--- config.mk ---
export PLATFORM = ihp-sg13g2
export DESIGN_NAME = mem_port_arbiter_flat
export DESIGN_NICKNAME = d
export VERILOG_FILES = /design/src/rtl/mem_port_arbiter_if.sv /design/src/rtl/mem_port_arbiter.sv /design/src/flat_wrapper.sv
export SDC_FILE = /design/constraint.sdc
export NUM_CORES = 1
export LEC_CHECK = 0
export BUFFER_PORTS_ARGS = -buffer_cell sg13g2_buf_2
export CELL_PAD_IN_SITES_DETAIL_PLACEMENT = 1
export CELL_PAD_IN_SITES_GLOBAL_PLACEMENT = 1
export CORE_UTILIZATION = 40
export DETAILED_ROUTE_END_ITERATION = 10
export HOLD_SLACK_MARGIN = 0.02
export PLACE_DENSITY = 0.82
export RECOVER_POWER = 25
export SLEW_MARGIN = 0
export SYNTH_ARGS = -nofsm -noshare
export SYNTH_HDL_FRONTEND = slang
export SYNTH_SLANG_ARGS = --single-unit
export TNS_END_PERCENT = 1
--- constraint.sdc ---
create_clock -name clk -period 1.1 [get_ports clk]
set_input_delay 0.275 -clock clk [delete_from_list [all_inputs] [get_ports clk]]
set_output_delay 0.275 -clock clk [all_outputs]
set_load 0.01 [all_outputs]
--- src/rtl/mem_port_arbiter_if.sv ---
// Signal bundle between the fetch/data requesters, the memory wrapper and mem_port_arbiter.
// The slave modport is the arbiter's view; the master modport is the surrounding environment.
interface mem_port_arbiter_if #(
  parameter int ADDR_W = 32,
  parameter int DATA_W = 32
);
  logic                  if_req;
  logic [ADDR_W-1:0]     if_addr;
  logic                  if_done;
  logic [DATA_W-1:0]     if_rdata;

  logic                  dm_req;
  logic                  dm_we;
  logic [ADDR_W-1:0]     dm_addr;
  logic [DATA_W-1:0]     dm_wdata;
  logic [DATA_W/8-1:0]   dm_be;
  logic                  dm_done;
  logic [DATA_W-1:0]     dm_rdata;

  logic                  mem_req;
  logic                  mem_we;
  logic [ADDR_W-1:0]     mem_addr;
  logic [DATA_W-1:0]     mem_wdata;
  logic [DATA_W/8-1:0]   mem_be;
  logic                  mem_gnt;
  logic                  mem_rvalid;
  logic [DATA_W-1:0]     mem_rdata;

  logic                  owner;
  logic                  busy;
  logic                  err_rvalid;

  modport slave (
    input  if_req, if_addr,
    output if_done, if_rdata,
    input  dm_req, dm_we, dm_addr, dm_wdata, dm_be,
    output dm_done, dm_rdata,
    output mem_req, mem_we, mem_addr, mem_wdata, mem_be,
    input  mem_gnt, mem_rvalid, mem_rdata,
    output owner, busy, err_rvalid
  );

  modport master (
    output if_req, if_addr,
    input  if_done, if_rdata,
    output dm_req, dm_we, dm_addr, dm_wdata, dm_be,
    input  dm_done, dm_rdata,
    input  mem_req, mem_we, mem_addr, mem_wdata, mem_be,
    output mem_gnt, mem_rvalid, mem_rdata,
    input  owner, busy, err_rvalid
  );
endinterface

--- src/rtl/mem_port_arbiter.sv ---
// Shares one single-port memory between instruction fetch and the data stage, one transaction at a time.
// Data wins arbitration, but a streak counter forces a fetch grant after MAX_DM_STREAK data grants.
module mem_port_arbiter #(
  parameter int ADDR_W        = 32,
  parameter int DATA_W        = 32,
  parameter int MAX_DM_STREAK = 4
) (
  input logic               clk,
  input logic               rst,
  mem_port_arbiter_if.slave bus
);
  localparam int BE_W = DATA_W / 8;
  localparam int STREAK_W = $clog2(MAX_DM_STREAK + 1);
  localparam logic [STREAK_W-1:0] STREAK_MAX = STREAK_W'(MAX_DM_STREAK);

  typedef enum logic [1:0] {IDLE, ISSUE, WAIT, RESP} state_t;

  state_t              r_state, w_state_nxt;
  logic [STREAK_W-1:0] r_streak, w_streak_nxt;
  logic                r_owner, w_owner_nxt;
  logic                r_busy, w_busy_nxt;
  logic                r_err, w_err_nxt;
  logic                r_mem_req, w_mem_req_nxt;
  logic                r_mem_we, w_mem_we_nxt;
  logic [ADDR_W-1:0]   r_mem_addr, w_mem_addr_nxt;
  logic [DATA_W-1:0]   r_mem_wdata, w_mem_wdata_nxt;
  logic [BE_W-1:0]     r_mem_be, w_mem_be_nxt;
  logic                r_if_done, w_if_done_nxt;
  logic                r_dm_done, w_dm_done_nxt;
  logic [DATA_W-1:0]   r_if_rdata, w_if_rdata_nxt;
  logic [DATA_W-1:0]   r_dm_rdata, w_dm_rdata_nxt;

  always_ff @(posedge clk or negedge rst) begin
    if (!rst) begin
      r_state     <= IDLE;
      r_streak    <= '0;
      r_owner     <= 1'b0;
      r_busy      <= 1'b0;
      r_err       <= 1'b0;
      r_mem_req   <= 1'b0;
      r_mem_we    <= 1'b0;
      r_mem_addr  <= '0;
      r_mem_wdata <= '0;
      r_mem_be    <= '0;
      r_if_done   <= 1'b0;
      r_dm_done   <= 1'b0;
      r_if_rdata  <= '0;
      r_dm_rdata  <= '0;
    end else begin
      r_state     <= w_state_nxt;
      r_streak    <= w_streak_nxt;
      r_owner     <= w_owner_nxt;
      r_busy      <= w_busy_nxt;
      r_err       <= w_err_nxt;
      r_mem_req   <= w_mem_req_nxt;
      r_mem_we    <= w_mem_we_nxt;
      r_mem_addr  <= w_mem_addr_nxt;
      r_mem_wdata <= w_mem_wdata_nxt;
      r_mem_be    <= w_mem_be_nxt;
      r_if_done   <= w_if_done_nxt;
      r_dm_done   <= w_dm_done_nxt;
      r_if_rdata  <= w_if_rdata_nxt;
      r_dm_rdata  <= w_dm_rdata_nxt;
    end
  end

  always_comb begin
    w_state_nxt     = r_state;
    w_streak_nxt    = r_streak;
    w_owner_nxt     = r_owner;
    w_mem_req_nxt   = r_mem_req;
    w_mem_we_nxt    = r_mem_we;
    w_mem_addr_nxt  = r_mem_addr;
    w_mem_wdata_nxt = r_mem_wdata;
    w_mem_be_nxt    = r_mem_be;
    w_if_done_nxt   = 1'b0;
    w_dm_done_nxt   = 1'b0;
    w_if_rdata_nxt  = r_if_rdata;
    w_dm_rdata_nxt  = r_dm_rdata;
    // A response is only legal in WAIT; one arriving alongside mem_gnt lands in ISSUE and is flagged.
    w_err_nxt       = r_err | (bus.mem_rvalid && (r_state != WAIT));

    case (r_state)
      IDLE: begin
        if (bus.dm_req && (!bus.if_req || (r_streak < STREAK_MAX))) begin
          w_owner_nxt     = 1'b1;
          w_mem_req_nxt   = 1'b1;
          w_mem_we_nxt    = bus.dm_we;
          w_mem_addr_nxt  = bus.dm_addr;
          w_mem_wdata_nxt = bus.dm_wdata;
          w_mem_be_nxt    = bus.dm_be;
          w_state_nxt     = ISSUE;
          if (!bus.if_req) begin
            w_streak_nxt = '0;
          end else if (r_streak < STREAK_MAX) begin
            w_streak_nxt = r_streak + 1'b1;
          end
        end else if (bus.if_req) begin
          w_owner_nxt     = 1'b0;
          w_mem_req_nxt   = 1'b1;
          w_mem_we_nxt    = 1'b0;
          w_mem_addr_nxt  = bus.if_addr;
          w_mem_wdata_nxt = '0;
          w_mem_be_nxt    = '1;
          w_streak_nxt    = '0;
          w_state_nxt     = ISSUE;
        end
      end
      ISSUE: begin
        if (bus.mem_gnt) begin
          w_mem_req_nxt = 1'b0;
          w_state_nxt   = WAIT;
        end
      end
      WAIT: begin
        if (bus.mem_rvalid) begin
          w_state_nxt = RESP;
          if (r_owner) begin
            w_dm_done_nxt  = 1'b1;
            w_dm_rdata_nxt = r_mem_we ? '0 : bus.mem_rdata;
          end else begin
            w_if_done_nxt  = 1'b1;
            w_if_rdata_nxt = bus.mem_rdata;
          end
        end
      end
      RESP: begin
        w_state_nxt = IDLE;
      end
      default: begin
        w_state_nxt = IDLE;
      end
    endcase

    w_busy_nxt = (w_state_nxt != IDLE);
  end

  assign bus.if_done    = r_if_done;
  assign bus.if_rdata   = r_if_rdata;
  assign bus.dm_done    = r_dm_done;
  assign bus.dm_rdata   = r_dm_rdata;
  assign bus.mem_req    = r_mem_req;
  assign bus.mem_we     = r_mem_we;
  assign bus.mem_addr   = r_mem_addr;
  assign bus.mem_wdata  = r_mem_wdata;
  assign bus.mem_be     = r_mem_be;
  assign bus.owner      = r_owner;
  assign bus.busy       = r_busy;
  assign bus.err_rvalid = r_err;
endmodule

--- src/flat_wrapper.sv ---
// flat-port wrapper written by rule: the top's interface ports become plain ports
module mem_port_arbiter_flat 
#(
  parameter int ADDR_W        = 32,
  parameter int DATA_W        = 32,
  parameter int MAX_DM_STREAK = 4
)
  (clk, rst, bus_if_req, bus_if_addr, bus_if_done, bus_if_rdata, bus_dm_req, bus_dm_we, bus_dm_addr, bus_dm_wdata, bus_dm_be, bus_dm_done, bus_dm_rdata, bus_mem_req, bus_mem_we, bus_mem_addr, bus_mem_wdata, bus_mem_be, bus_mem_gnt, bus_mem_rvalid, bus_mem_rdata, bus_owner, bus_busy, bus_err_rvalid);
  mem_port_arbiter_if #(.ADDR_W(ADDR_W), .DATA_W(DATA_W)) bus_i ();
  input logic clk;
  input logic rst;
  input wire logic [$bits(bus_i.if_req)-1:0] bus_if_req;
  input wire logic [$bits(bus_i.if_addr)-1:0] bus_if_addr;
  output wire logic [$bits(bus_i.if_done)-1:0] bus_if_done;
  output wire logic [$bits(bus_i.if_rdata)-1:0] bus_if_rdata;
  input wire logic [$bits(bus_i.dm_req)-1:0] bus_dm_req;
  input wire logic [$bits(bus_i.dm_we)-1:0] bus_dm_we;
  input wire logic [$bits(bus_i.dm_addr)-1:0] bus_dm_addr;
  input wire logic [$bits(bus_i.dm_wdata)-1:0] bus_dm_wdata;
  input wire logic [$bits(bus_i.dm_be)-1:0] bus_dm_be;
  output wire logic [$bits(bus_i.dm_done)-1:0] bus_dm_done;
  output wire logic [$bits(bus_i.dm_rdata)-1:0] bus_dm_rdata;
  output wire logic [$bits(bus_i.mem_req)-1:0] bus_mem_req;
  output wire logic [$bits(bus_i.mem_we)-1:0] bus_mem_we;
  output wire logic [$bits(bus_i.mem_addr)-1:0] bus_mem_addr;
  output wire logic [$bits(bus_i.mem_wdata)-1:0] bus_mem_wdata;
  output wire logic [$bits(bus_i.mem_be)-1:0] bus_mem_be;
  input wire logic [$bits(bus_i.mem_gnt)-1:0] bus_mem_gnt;
  input wire logic [$bits(bus_i.mem_rvalid)-1:0] bus_mem_rvalid;
  input wire logic [$bits(bus_i.mem_rdata)-1:0] bus_mem_rdata;
  output wire logic [$bits(bus_i.owner)-1:0] bus_owner;
  output wire logic [$bits(bus_i.busy)-1:0] bus_busy;
  output wire logic [$bits(bus_i.err_rvalid)-1:0] bus_err_rvalid;
  assign bus_i.if_req = bus_if_req;
  assign bus_i.if_addr = bus_if_addr;
  assign bus_if_done = bus_i.if_done;
  assign bus_if_rdata = bus_i.if_rdata;
  assign bus_i.dm_req = bus_dm_req;
  assign bus_i.dm_we = bus_dm_we;
  assign bus_i.dm_addr = bus_dm_addr;
  assign bus_i.dm_wdata = bus_dm_wdata;
  assign bus_i.dm_be = bus_dm_be;
  assign bus_dm_done = bus_i.dm_done;
  assign bus_dm_rdata = bus_i.dm_rdata;
  assign bus_mem_req = bus_i.mem_req;
  assign bus_mem_we = bus_i.mem_we;
  assign bus_mem_addr = bus_i.mem_addr;
  assign bus_mem_wdata = bus_i.mem_wdata;
  assign bus_mem_be = bus_i.mem_be;
  assign bus_i.mem_gnt = bus_mem_gnt;
  assign bus_i.mem_rvalid = bus_mem_rvalid;
  assign bus_i.mem_rdata = bus_mem_rdata;
  assign bus_owner = bus_i.owner;
  assign bus_busy = bus_i.busy;
  assign bus_err_rvalid = bus_i.err_rvalid;
  mem_port_arbiter #(.ADDR_W(ADDR_W), .DATA_W(DATA_W), .MAX_DM_STREAK(MAX_DM_STREAK)) u_core (.clk(clk), .rst(rst), .bus(bus_i));
endmodule
Word-level counts from Yosys, hierarchy flattened
Index checks and enable logic that the tools add are counted.
{"block": "totals", "regBits": 144, "latch_bits": 0, "mem_bits_rw": 0, "romBits": 0, "inputBits": 139, "out_inout_bits": 139, "word_cells": 67, "n_memories": 0}
{"block": "classes", "add_sub_neg": 1, "multipliers": 0, "n_div": 0, "n_lt_le_gt_ge": 1, "eq_ne": 7, "shift": 0, "mux": 29, "bitwise": 2, "n_reduce_logical": 13}
{"cell": "32-bit 2-to-1 mux", "n": 5}
{"cell": "1-bit 2-to-1 mux", "n": 12}
{"cell": "3-bit 2-to-1 mux", "n": 4}
{"cell": "3-bit AND reduction", "n": 4}
{"cell": "2-bit 2-to-1 mux", "n": 4}
{"cell": "4-bit 2-to-1 mux", "n": 2}
{"cell": "2-bit case mux with 4 select lines", "n": 1}
{"cell": "2-bit nonzero test", "n": 3}
{"cell": "2-bit equality test, second input constant", "n": 2}
{"cell": "2-bit != test, second input constant", "n": 2}
{"cell": "3-bit by 1-bit adder with 3-bit output, second input constant", "n": 1}
{"cell": "3-bit < comparator, second input constant", "n": 1}
{"cell": "3-bit by 2-bit != test with 1-bit output, second input constant", "n": 1}
{"cell": "3-bit != test, second input constant", "n": 1}
{"cell": "2-bit by 1-bit equality test with 1-bit output, second input constant", "n": 1}
{"cell": "1-bit logical AND", "n": 2}
{"cell": "2-bit zero test", "n": 1}
{"cell": "1-bit case mux with 2 select lines", "n": 1}
{"cell": "2-bit AND reduction", "n": 1}
{"cell": "1-bit zero test", "n": 1}
{"cell": "1-bit logical OR", "n": 1}
{"cell": "1-bit inverter", "n": 1}
{"cell": "1-bit bitwise OR", "n": 1}

Depth between registers and ports, before layout
Gate-level depths: netlist (run 1).
{"block": "depth", "depth_word": 6, "mapped_depth": 6, "mapped_depth_nobuf": 3}

Least setup slack after synthesis (run 1)
Ideal clock, no wire load.
{"block": "synth_path", "path_kind": "in2reg", "start": "in bus_mem_rvalid", "end": "reg u_core.r_dm_rdata[10] (netlist: u_core.bus.dm_rdata[10])", "setup_ps": 122, "arrival_time_ps": 831, "t_required_ps": 978, "path_slack_ps": 147, "stages": 5, "path_buffers": 2, "path_cell_list": "nand3b_1 > nor2_2 > buf_8 > buf_16 > mux2_1"}
{"block": "synth_via", "elab_chain_cells": 1}
{"element": "from (decl)", "line": "flat_wrapper.sv:29", "rtl": "input wire logic [$bits(bus_i.mem_rvalid)-1:0] bus_mem_rvalid;"}
{"element": "3-bit AND reduction (no line)"}
{"element": "to (signal assigned)", "line": "mem_port_arbiter.sv:63", "rtl": "r_dm_rdata <= w_dm_rdata_nxt;"}
{"element": "to (decl)", "line": "mem_port_arbiter.sv:31", "rtl": "logic [DATA_W-1:0] r_dm_rdata, w_dm_rdata_nxt;"}
No other way between the ends.
A chain may end at the register's enable or synchronous reset.

Final worst setup path (run 1)
{"block": "layout_path", "start": "reg u_core.r_state[0]", "end": "reg u_core.r_if_rdata[0] (netlist: u_core.bus.if_rdata[0])"}
{"block": "layout_via", "elab_chain_cells": 2}
{"element": "from (decl)", "line": "mem_port_arbiter.sv:18", "rtl": "state_t r_state, w_state_nxt;"}
{"element": "from (signal assigned)", "line": "mem_port_arbiter.sv:50", "rtl": "r_state <= w_state_nxt;"}
{"element": "2-bit equality test", "line": "mem_port_arbiter.sv:83", "rtl": "case (r_state)"}
{"element": "3-bit AND reduction (no line)"}
{"element": "to (signal assigned)", "line": "mem_port_arbiter.sv:62", "rtl": "r_if_rdata <= w_if_rdata_nxt;"}
{"element": "to (decl)", "line": "mem_port_arbiter.sv:30", "rtl": "logic [DATA_W-1:0] r_if_rdata, w_if_rdata_nxt;"}
No other way between the ends.

==> results summary, run 1 <==
The run finished, with violations left. The checks that failed: fanout limit. The cell area after layout came out at 16,700 µm². The number of primary I/O pins is 278. Setup total negative slack on the finished layout was measured at 0 ns. Data on the critical path arrives at its endpoint at 1.31 ns. The worst slack at placement is -0.130 ns. The highest clock rate is 0.944 GHz.

Among cell families on the critical path, the largest total delay comes from simple AND/OR/NAND/NOR gates. Across the run, the number of max-cap violations was 0. 0 antenna diodes ended up in the layout. The number of distinct library cells after synthesis is 29. The final layout net count came out at 1,133. Of all nets on the critical path, the largest fanout is 8. In the synthesized netlist the dominant register cell turns out to be dfrbpq_1. The worst path buffer plus inverter count is 2. The die boundary width is 209 µm.

The count of final setup violators came out at 0. The global-route usage over all layers came out at 0.102. The via total after detailed routing came out at 5,798. The total of flip-flops plus latches after synthesis is 144.

The first-pass iteration count of the detailed router is 4. Setup repair after global routing could not meet its margin everywhere. The vias per cell is 5.75. In this run, the number of DRC markers left after iteration 0 of detailed routing was 360. The clock tree root buffer cell is buf_8. The signal on the critical path passes through nand3b_1 > nor2_2 > buf_2 > buf_8 > mux2_2. The layout overhead on the synthesized area is 37.1%. The summed instance area of the synthesized netlist is 12,200 µm². Entering global routing, the biggest net connects 17 pins. Hold is met by 0.0692 ns. Dividing the detail-routed wire length by the instance count gives 33.5 µm. The commonest cells after synthesis are dfrbpq_1 (144), o21ai_1 (102), inv_1 (75).

The instance count of the mapped netlist is 601. The vertical die dimension came out at 209 µm. The number of max-fanout violations in the final report was 1. The worst-path cell with the longest stage delay is dfrbpq_2. The global-route wire length before repair is 50,500 µm. The routed design uses 14,600 µm of Metal3 wire. The Metal2 wire length is 18,700 µm. The residual antenna-violating net count after detailed routing is 0. Yosys attributes the largest share of cell area to dfrbpq_1 (58%), mux2_1 (8.8%), o21ai_1 (7.6%).

The power per unit of standard cell area came out at 1410 nW/µm². The tap cell instance count came out at 0. TritonCTS built the clock tree.

The worst min-delay path class is in2reg. The critical path endpoint category is a register. For this block, the routed nets add up to 33,800 µm of wire. The core outline area is 29,600 µm². Summed over all layers, the global routing overflow is 0. STA puts the critical path data required time at 1.36 ns. Summed over all cells, the static leakage comes to 845 nW. The HPWL after detailed placement is 26,000 µm.

The number of placement rows came out at 45. The share of synthesized area in the top cell type comes to 0.580. The number of sinks driven by the clock tree is 144. STA classifies the critical path startpoint as a register.

The worst register-to-register path has a setup slack of 0.04 ns. The final number of max-transition violations came out at 0. The delay of the slowest critical-path stage came out at 0.20 ns. The final hold violation count came out at 0. The number of global-route vias before repair came out at 6,514. The critical path is of the reg2reg type. After detailed routing, the number of remaining DRC violations is 0. The normalized max-slew margin came out at 0.895. The mean instance size in the synthesized netlist came out at 20.2 µm².

At the pin with the least slew margin, the transition time is 0.263 ns. The placer congestion estimate is 0.584. The area after detailed placement is 15,200 µm². The insertion delay of the later-clocked pin in the worst-skew pair is 0.38 ns. The final setup skew is 0.0165 ns. The final critical delay including setup and external delays is 1.06 ns. During placement, the flow inserted port buffers numbering 277. TritonCTS created 49 clock buffers. The total length of routed Metal4 wires came out at 412 µm. The final period utilization is 0.963. The number of filler instances in the final layout came out at 1,899. The number of warnings issued by yosys is 1. The level count of the clock H-tree is 5. The sequential fraction of the synthesis area is 0.580.

The post-CTS clock slew at the launch and capture registers of the worst setup and hold paths came out at 0.03 ns. The initial core utilization came out at 0.411. The worst vdd rail ir drop came out at 15,000 µV.

The area enclosed by the die boundary came out at 43,800 µm². The synthesized design spends more area on one cell type than any other, namely dfrbpq_1. The fraction of layout instances using a drive strength above 1 came out at 0.392.

The number of antenna violations at the first check in global routing came out at 0. Yosys instantiated no cell more often than dfrbpq_1. The number of nets in the synthesized netlist is 740. The number of buffers on the longest clock path came out at 3. Setup slack closes at 0.0408 ns.
[report_power, final]
| part | switching [W] | total, W | internal, W |
|---|---|---|---|
| logic | 0.00302 | 0.00600 | 0.00298 |
| clock network | 0.00192 | 0.00627 | 0.00435 |
| registers | 0.000931 | 0.0113 | 0.0104 |
[per-stage QoR]
step	instances	util	total power, W
after floorplan	601	-	0.0141
after global placement	942	0.515	0.0170
after global routing	1008	0.564	0.0246
after detailed placement	942	0.515	0.0173
after CTS	1008	0.569	0.0237
final	1008	0.564	0.0236
[state kept, by name (all words and copies together) (netlist names)]
signal and count:
u_core.bus.mem_be 4, u_core.r_streak 3, u_core.bus.if_done 1, u_core.bus.mem_req 1
u_core.bus.if_rdata 32, u_core.bus.dm_done 1, u_core.bus.mem_addr 32, u_core.bus.dm_rdata 32
u_core.bus.err_rvalid 1, u_core.bus.owner 1, u_core.r_state 2, u_core.bus.mem_we 1
u_core.bus.busy 1, u_core.bus.mem_wdata 32
[cells by family (layout without fill, tap and decap cells)]
group,Yosys count,in the layout,share of synthesized area
buf+inv,131,538,0.104
xor+xnor,1,1,0.00119
simple gates,86,86,0.0664
compound gates,174,174,0.150
flops,144,144,0.580
mux,65,65,0.0979
[worst reg2reg max path: cells and delay by family, from the launching register on]
family | cells | stage delay (ns)
buffers and inverters | 2 | 0.24
DFF | 1 | 0.20
muxes | 1 | 0.18
and+or+nand+nor | 2 | 0.34
[timing repair]
item / in CTS / in global routing
hold buffers: 0 / 0
resized for setup: 1 / 4
endpoints found under the setup margin: 5 / 37
setup buffers: 1 / 0
pin swaps: 2 / 0
[path summary, 6_finish.rpt]
| check | start | end | cells past startpoint |
|---|---|---|---|
| min | bus_dm_wdata[26] | u_core.bus.mem_wdata[26] | 3 |
| min reg2reg | u_core.bus.err_rvalid | u_core.bus.err_rvalid | 1 |
| min in group asynchronous | rst | u_core.bus.mem_addr[12] | 1 |
| max reg2reg | u_core.r_state[0] | u_core.bus.if_rdata[0] | 5 |
| max | u_core.r_state[0] | u_core.bus.if_rdata[0] | 5 |
| max in group asynchronous | rst | u_core.bus.mem_addr[4] | 4 |
[final cells by class]
class                   instances  area [µm²]  area share
clock inverters                16        87.1     0.00522
multi-input cells             326        3840       0.230
flip-flops and latches        144        7060       0.424
clock buffers                  49        1500      0.0902
inverters                      77         423      0.0254
repair buffers                396        3750       0.225
[per-layer routing]
metal | share of wire | track usage | up-vias
Metal5 | 0 | 0 | -
Metal4 | 0.012 | 0 | 0
Metal3 | 0.43 | 0.157 | 66
Metal2 | 0.55 | 0.261 | 2741
Metal1 | - | - | 2991
[placed cells by master, fill, tap and decap left out, drive strengths merged]
cell type / Yosys / layout
nand2: 4 / 4
buf: 54 / 445
nand3: 2 / 2
mux2: 65 / 65
and2: 34 / 34
a21oi: 1 / 1
nor2: 5 / 5
inv: 77 / 93
a22oi: 36 / 36
nor2b: 32 / 32
or2: 2 / 2
nor4: 1 / 1
nor3: 1 / 1
xor2: 1 / 1
o21ai: 102 / 102
a21o: 3 / 3
a221oi: 32 / 32
nand3b: 2 / 2
dfrbpq: 144 / 144
nand2b: 3 / 3
No activity file was read; power rests on OpenSTA's default activity.
==> run 2: changes to the inputs <==
--- a/config.mk
+++ b/config.mk
@@ -5,13 +5,13 @@
 export SDC_FILE = /design/constraint.sdc
 export NUM_CORES = 1
 export LEC_CHECK = 0
-export BUFFER_PORTS_ARGS = -buffer_cell sg13g2_buf_2
 export CELL_PAD_IN_SITES_DETAIL_PLACEMENT = 1
 export CELL_PAD_IN_SITES_GLOBAL_PLACEMENT = 1
-export CORE_UTILIZATION = 40
+export CORE_UTILIZATION = 28
 export DETAILED_ROUTE_END_ITERATION = 10
+export DONT_BUFFER_PORTS = 1
 export HOLD_SLACK_MARGIN = 0.02
-export PLACE_DENSITY = 0.82
+export PLACE_DENSITY = 0.51
 export RECOVER_POWER = 25
 export SLEW_MARGIN = 0
 export SYNTH_ARGS = -nofsm -noshare
==> constraint.sdc (replaced) <==
create_clock -name clk -period 1.1 [get_ports clk]
set_input_delay 0.275 -clock clk [delete_from_list [all_inputs] [get_ports clk]]
set_output_delay 0.275 -clock clk [all_outputs]
set_load 0.1 [all_outputs]
==> run 2 against run 1 <==
Compared with the run above:
- the run still ends with fanout limit unresolved
- die area grew 35%
- register-to-register slack is essentially flat
- sequential power is essentially flat
- sequential share of layout area shrank 1.2 points
- largest cell class unchanged
==> results summary, run 2 (synthesized netlist as in run 1, its figures left out) <==
The area enclosed by the die boundary is 59,200 µm² (+35%). The signal on the critical path passes through buf_2. The most common cell after layout, fill and taps aside is dfrbpq_1. The global-route wire length before repair came out at 50,900 µm (+0.71%).

The number of sinks driven by the clock tree came out at 144 (unchanged). The power consumption came out at 0.0316 W (+34%). The level count of the clock H-tree came out at 5 (unchanged). The worst path arrival time came out at 0.79 ns (-0.52 ns). The min-delay analysis places its worst path in the category in2async. The layout overhead on the synthesized area came out at 41.2%. The die boundary width was 243 µm (+16%).

The post-CTS clock slew at the launch and capture registers of the worst setup and hold paths came out at 0.03 ns (about the same). The residual antenna-violating net count after detailed routing was 0 (unchanged). The initial core utilization came out at 0.287 (-0.125). The final worst-path setup slack is 0.0388 ns (-0.00208 ns). STA classifies the critical path endpoint as an output port. The number of primary I/O pins is 278 (unchanged). The instance count on the critical path came to 1 (-4). The worst slack at placement came out at -0.0483 ns (+0.0817 ns). The HPWL after detailed placement is 24,700 µm (-4.9%). The worst path buffer plus inverter count came to 1 (-1). The critical path is of the reg2out type.

The core outline area came out at 42,400 µm² (+44%). STA classifies the critical path startpoint as a register. The number of DRC violations after detailed-routing iteration 0 came out at 264 (-27%).

The tap cell instance count came to 0 (unchanged). The worst register-to-register path begins at u_core.r_state[0]. The worst-case register-to-register setup slack came out at 0.05 ns (about the same). The detailed-route DRC error count came to 0 (unchanged).

The leakage power came out at 1670 nW (+97%). The largest individual stage delay along the critical path comes from the cell buf_2. The slew at the pin with the worst max-slew slack is 0.337 ns (+0.0743 ns). The final number of max-transition violations is 0 (unchanged). The vias per cell is 6.18 (+7.5%).

The global-route usage over all layers was 0.0762 (-0.0256). The fraction of layout instances using a drive strength above 1 was 0.262 (-0.130). The number of max-fanout violations in the final report came out at 1 (unchanged). The register area is 7060 µm² (about the same). The highest clock rate is 0.942 GHz (-0.20%). Grouping stages by cell kind, the critical path spends the most delay in buffers and inverters. The pin count of the biggest net entering global routing came out at 145 (+128). The final sum of negative setup slack is 0 ns (unchanged). The number of global-route vias before repair came to 6,293 (-3.4%).

The count of inserted antenna diode cells is 0 (unchanged). The insertion delay of the later-clocked pin in the worst-skew pair was 0.37 ns (about the same). The final critical delay including setup and external delays is 1.06 ns (+0.00208 ns). The data required time at the worst endpoint is 0.82 ns (-0.54 ns). The tree is rooted in a buf_8.

The normalized max-slew margin came to 0.866 (-0.0296). The residual overflow from global routing came out at 0 (unchanged). The number of cells traversed by the worst register-to-register path was 5 (unchanged). The number of placement rows came out at 54 (+20%). TritonCTS built the clock tree. The delay of the slowest critical-path stage came out at 0.23 ns (+0.03 ns). The vertical die dimension came out at 243 µm (+16%). The overall routed net length came out at 35,000 µm (+3.7%). The worst vdd rail ir drop came out at 28,300 µV (+89%).

The number of buffers on the longest clock path came out at 3 (unchanged). The average routed wire per standard cell is 37.5 µm (+12%). The final hold violation count was 0 (unchanged). The area of the multi-input gates is 3840 µm² (unchanged). The number of maximum-capacitance violations came out at 0 (unchanged). The number of antenna violations at the first check in global routing is 0 (unchanged). The number of buffers created by CTS was 49 (unchanged). The flow ran to the end, but the final reports show violations. The placer congestion estimate came to 0.581 (-0.45%). The final reports fail on fanout limit. The count of final setup violators came out at 0 (unchanged). The cell total after placement came out at 768 (-18%). The first-pass iteration count of the detailed router is 4 (unchanged).

The power per unit of standard cell area came out at 1840 nW/µm² (+30%). The final layout net count is 1,058 (-6.6%). The final setup skew came out at 0.0106 ns (-0.00591 ns).

The quantity of I/O buffers inserted on ports is 0 (-100%). The worst hold slack after final layout is 0.0157 ns (-0.0535 ns). The number of filler instances in the final layout is 2,767 (+46%).

The endpoint identified for the worst register-to-register timing path is u_core.bus.dm_rdata[4]. The final period utilization is 0.965 (+0.00189). The number of non-filler instances in the completed layout is 933 (-7.4%). The largest fanout of any net on the critical path came out at 2 (-6). The library cells used most frequently in the layout, excluding fill and tap cells, are dfrbpq_1 (140), o21ai_1 (102), dlygate4sd3_1 (99), inv_1 (91), buf_4 (90). The via total after detailed routing is 5,767 (-0.53%).
[run 2: changes by cell type in the layout (fill, tap and decap cells not counted)]
| cell | before | now |
|---|---|---|
| buf_4 | 11 | 90 |
| dfrbpq_1 | 141 | 140 |
| buf_1 | 68 | 46 |
| buf_2 | 303 | 72 |
| dlygate4sd3_1 | 0 | 99 |
| dfrbpq_2 | 3 | 4 |
[run 2: per-layer routing]
| layer | global-route usage | up-vias | routed length, µm |
|---|---|---|---|
| Metal1 | - | 2842 | - |
| Metal2 | 0.185 | 2819 | 18200 |
| Metal3 | 0.125 | 106 | 16200 |
| Metal4 | 0.000221 | 0 | 581 |
| Metal5 | 0 | - | 0 |
[run 2: timing repair]
action / 4_1_cts / 5_1_grt
gates cloned: 0 / 0
hold endpoints to repair: 95 / 4
endpoints found under the setup margin: 20 / 147
setup buffers: 0 / 1
hold buffers: 95 / 4
pin swaps: 0 / 1
gates resized for setup: 10 / 82
[run 2: cell type report]
type                            count  area share
Sequential cell                   144       0.411
Timing Repair Buffer              321       0.248
Multi-Input combinational cell    326       0.224
Clock buffer                       49      0.0876
Inverter                           77      0.0246
Clock inverter                     16     0.00507
[run 2: through the flow]
stage,cell area [µm²],utilization
floorplan,12200,-
detailed placement,13500,0.318
global route,17200,0.405
finish,17200,0.405
CTS,16700,0.393
global placement,13500,0.318
[run 2: power by group]
part	switching (W)	internal [W]
logic	0.0105	0.00373
registers	0.000708	0.0104
clock network	0.00198	0.00435
total	0.0132	0.0184
[run 2: how the worst max path moves through the flow]
stage                                       start                endpoint  slack, ns
after CTS                 u_core.bus.dm_rdata[16]        bus_dm_rdata[16]      0.001
final                     u_core.bus.mem_wdata[5]        bus_mem_wdata[5]       0.04
after detailed placement           bus_mem_rvalid  u_core.bus.dm_rdata[4]      -0.05
after floorplan                 u_core.bus.mem_we  u_core.bus.dm_rdata[0]       0.03
after global routing       u_core.bus.if_rdata[7]         bus_if_rdata[7]      -0.01
after global placement             bus_mem_rvalid  u_core.bus.dm_rdata[4]      -0.03
==> run 3: changes to the inputs <==
--- a/config.mk
+++ b/config.mk
@@ -11,6 +11,7 @@
 export DETAILED_ROUTE_END_ITERATION = 10
 export DONT_BUFFER_PORTS = 1
 export HOLD_SLACK_MARGIN = 0.02
+export MAX_ROUTING_LAYER = Metal4
 export PLACE_DENSITY = 0.51
 export RECOVER_POWER = 25
 export SLEW_MARGIN = 0
==> run 3 against run 2 <==
Compared with the run above:
- sequential power hardly changed
- sequential cell count stayed put
- final area is 1.6% higher
- critical endpoint is now bus_owner
- non-clock buffer count stayed put
- the run still ends with fanout limit unresolved
- largest cell class unchanged
- routed wire length is 0.27% higher
- register-to-register slack hardly changed
- global-route usage is 2.9 points higher
- highest routed layer unchanged
==> results summary, run 3 (synthesized netlist as in run 1, its figures left out) <==
The post-CTS clock slew at the launch and capture registers of the worst setup and hold paths came out at 0.03 ns (about the same). The power per unit of standard cell area is 1840 nW/µm² (about the same). The number of DRC violations after detailed-routing iteration 0 is 283 (+7.2%). The checks that failed: fanout limit.

The highest clock rate is 0.943 GHz (about the same). The normalized max-slew margin came out at 0.903 (+0.0374). The final setup skew came out at 0.0231 ns (+0.0124 ns). The startpoint identified for the worst register-to-register timing path is u_core.r_state[0].

The area after detailed placement came out at 13,500 µm² (unchanged). The die boundary width is 243 µm (unchanged). The final critical delay including setup and external delays is 1.06 ns (-0.000401 ns). The number of placement rows is 54 (unchanged). The core outline area was 42,400 µm² (unchanged). The worst setup path is launched from a register. The number of buffers created by CTS is 49 (unchanged). The tree is rooted in a buf_8.

The leakage power came to 1660 nW (-0.43%). The fraction of layout instances using a drive strength above 1 is 0.269 (+0.00750). The number of max-fanout violations in the final report came out at 1 (unchanged). The vertical die dimension is 243 µm (unchanged). The quantity of I/O buffers inserted on ports is 0 (unchanged).

In this run the worst setup path begins at u_core.bus.owner. The number of cells traversed by the worst register-to-register path is 5 (unchanged). The slowest stage of the critical path is the buf_2 cell. The min-delay analysis places its worst path in the category in2async. In this run the critical register-to-register path is captured at u_core.bus.dm_rdata[4].

The largest fanout of any net on the critical path came out at 3 (+1). The final period utilization came out at 0.964 (about the same). By startpoint and endpoint, the worst setup path is classified as reg2out. The total length of routed Metal4 wires is 414 µm (-29%). Broken down by cell family, the worst path's largest delay share belongs to buffers and inverters.

The final hold violation count is 0 (unchanged). The cell area after layout came to 17,400 µm² (+1.6%). TritonCTS built the clock tree. The worst path buffer plus inverter count was 1 (unchanged). The layout overhead on the synthesized area is 43.4%.

The residual overflow from global routing came out at 0 (unchanged). The tap cell instance count was 0 (unchanged). The delay of the slowest critical-path stage is 0.23 ns (about the same). The flow ran to the end, but the final reports show violations. The average routed wire per standard cell is 37.6 µm (+0.27%).

The placer congestion estimate is 0.730 (+26%). The level count of the clock H-tree is 5 (unchanged). The worst path arrival time came out at 0.79 ns (about the same). The count of inserted antenna diode cells came to 0 (unchanged). The library cell used most frequently in the layout, excluding fill and tap cells, is dfrbpq_1. The overall routed net length came to 35,100 µm (+0.27%). The pin count of the biggest net entering global routing is 145 (unchanged). The total length of routed Metal3 wires came out at 16,300 µm (+0.90%). The data required time at the worst endpoint came out at 0.82 ns (about the same). The global-route usage over all layers came out at 0.105 (+0.0289).

Setup repair after global routing could not meet its margin everywhere. The top cell types in the final layout, fill and taps aside, are dfrbpq_1 (140), o21ai_1 (102), dlygate4sd3_1 (99), inv_1 (91), buf_2 (74). The final layout net count was 1,058 (unchanged). The global-route wire length before repair was 51,000 µm (+0.32%). The critical path goes through buf_2. The count of final setup violators is 0 (unchanged).

The final sum of negative setup slack came out at 0 ns (unchanged). The via total after detailed routing came out at 5,690 (-1.3%). The first-pass iteration count of the detailed router is 4 (unchanged).

The number of buffers on the longest clock path is 3 (unchanged). The number of global-route vias before repair was 6,328 (+0.56%). The final number of max-transition violations came out at 0 (unchanged). The number of maximum-capacitance violations was 0 (unchanged). The slew at the pin with the worst max-slew slack was 0.243 ns (-0.0937 ns). The power consumption was 0.0321 W (+1.6%).

The initial core utilization came out at 0.287 (unchanged). The detailed-route DRC error count came out at 0 (unchanged). The residual antenna-violating net count after detailed routing came out at 0 (unchanged).

The Metal2 wire length came out at 18,400 µm (+0.63%). The number of sinks driven by the clock tree came out at 144 (unchanged). The insertion delay of the later-clocked pin in the worst-skew pair came out at 0.38 ns (about the same).

The worst setup path is captured at an output port. The worst-case register-to-register setup slack came to 0.04 ns (about the same). The vias per cell came to 6.10 (-1.3%). The worst vdd rail ir drop came out at 28,200 µV (-0.41%). The HPWL after detailed placement is 24,700 µm (unchanged). The area enclosed by the die boundary was 59,200 µm² (unchanged). The number of primary I/O pins came out at 278 (unchanged).

The number of antenna violations at the first check in global routing was 0 (unchanged).
run 3: area by class of cell:
class,instances,area (µm²)
sequential,144,7060
fill,2749,25000
clock inverter,16,87.1
multi-input combinational,326,3840
timing repair buffer,321,4530
inverter,77,423
clock buffer,49,1500
run 3: routing by layer:
| layer | part of all wire | track usage | up-vias |
|---|---|---|---|
| Metal3 | 0.47 | 0.126 | 70 |
| Metal1 | - | - | 2837 |
| Metal2 | 0.52 | 0.183 | 2783 |
| Metal4 | 0.012 | 0.000221 | 0 |
| Metal5 | 0 | - | - |
run 3: worst max-delay path by stage:
stage	endpoint	slack [ns]	cells past startpoint
after floorplan	u_core.bus.dm_rdata[0]	0.03	4
after global placement	u_core.bus.dm_rdata[4]	-0.03	5
after detailed placement	u_core.bus.dm_rdata[4]	-0.05	5
after CTS	bus_dm_rdata[16]	0.001	1
after global routing	u_core.bus.dm_rdata[4]	-0.04	5
final	bus_owner	0.04	1
run 3: per-stage QoR:
step | setup slack, ns | instances | hold slack (ns) | util
6_report | 0.0392 | 933 | 0.0161 | 0.411
5_1_grt | -0.0415 | 933 | 0.0162 | 0.411
4_1_cts | 0.00136 | 928 | 0.0210 | 0.393
3_5_place_dp | -0.0483 | 768 | 0.280 | 0.318
3_3_place_gp | -0.0303 | 768 | 0.274 | 0.318
2_1_floorplan | 0.0273 | 601 | 0.289 | -
run 3: power by group:
group	switching, W	internal, W	total, W
logic	0.0105	0.00414	0.0146
clock network	0.00199	0.00435	0.00634
registers	0.000778	0.0104	0.0111
run 3: what timing repair did:
| action | 4_1_cts | 5_1_grt |
|---|---|---|
| setup buffers | 0 | 1 |
| endpoints found under the setup margin | 20 | 191 |
| pin swaps | 0 | 4 |
| endpoints found under the hold margin | 95 | 6 |
| resized for setup | 10 | 119 |
| hold buffers | 95 | 4 |
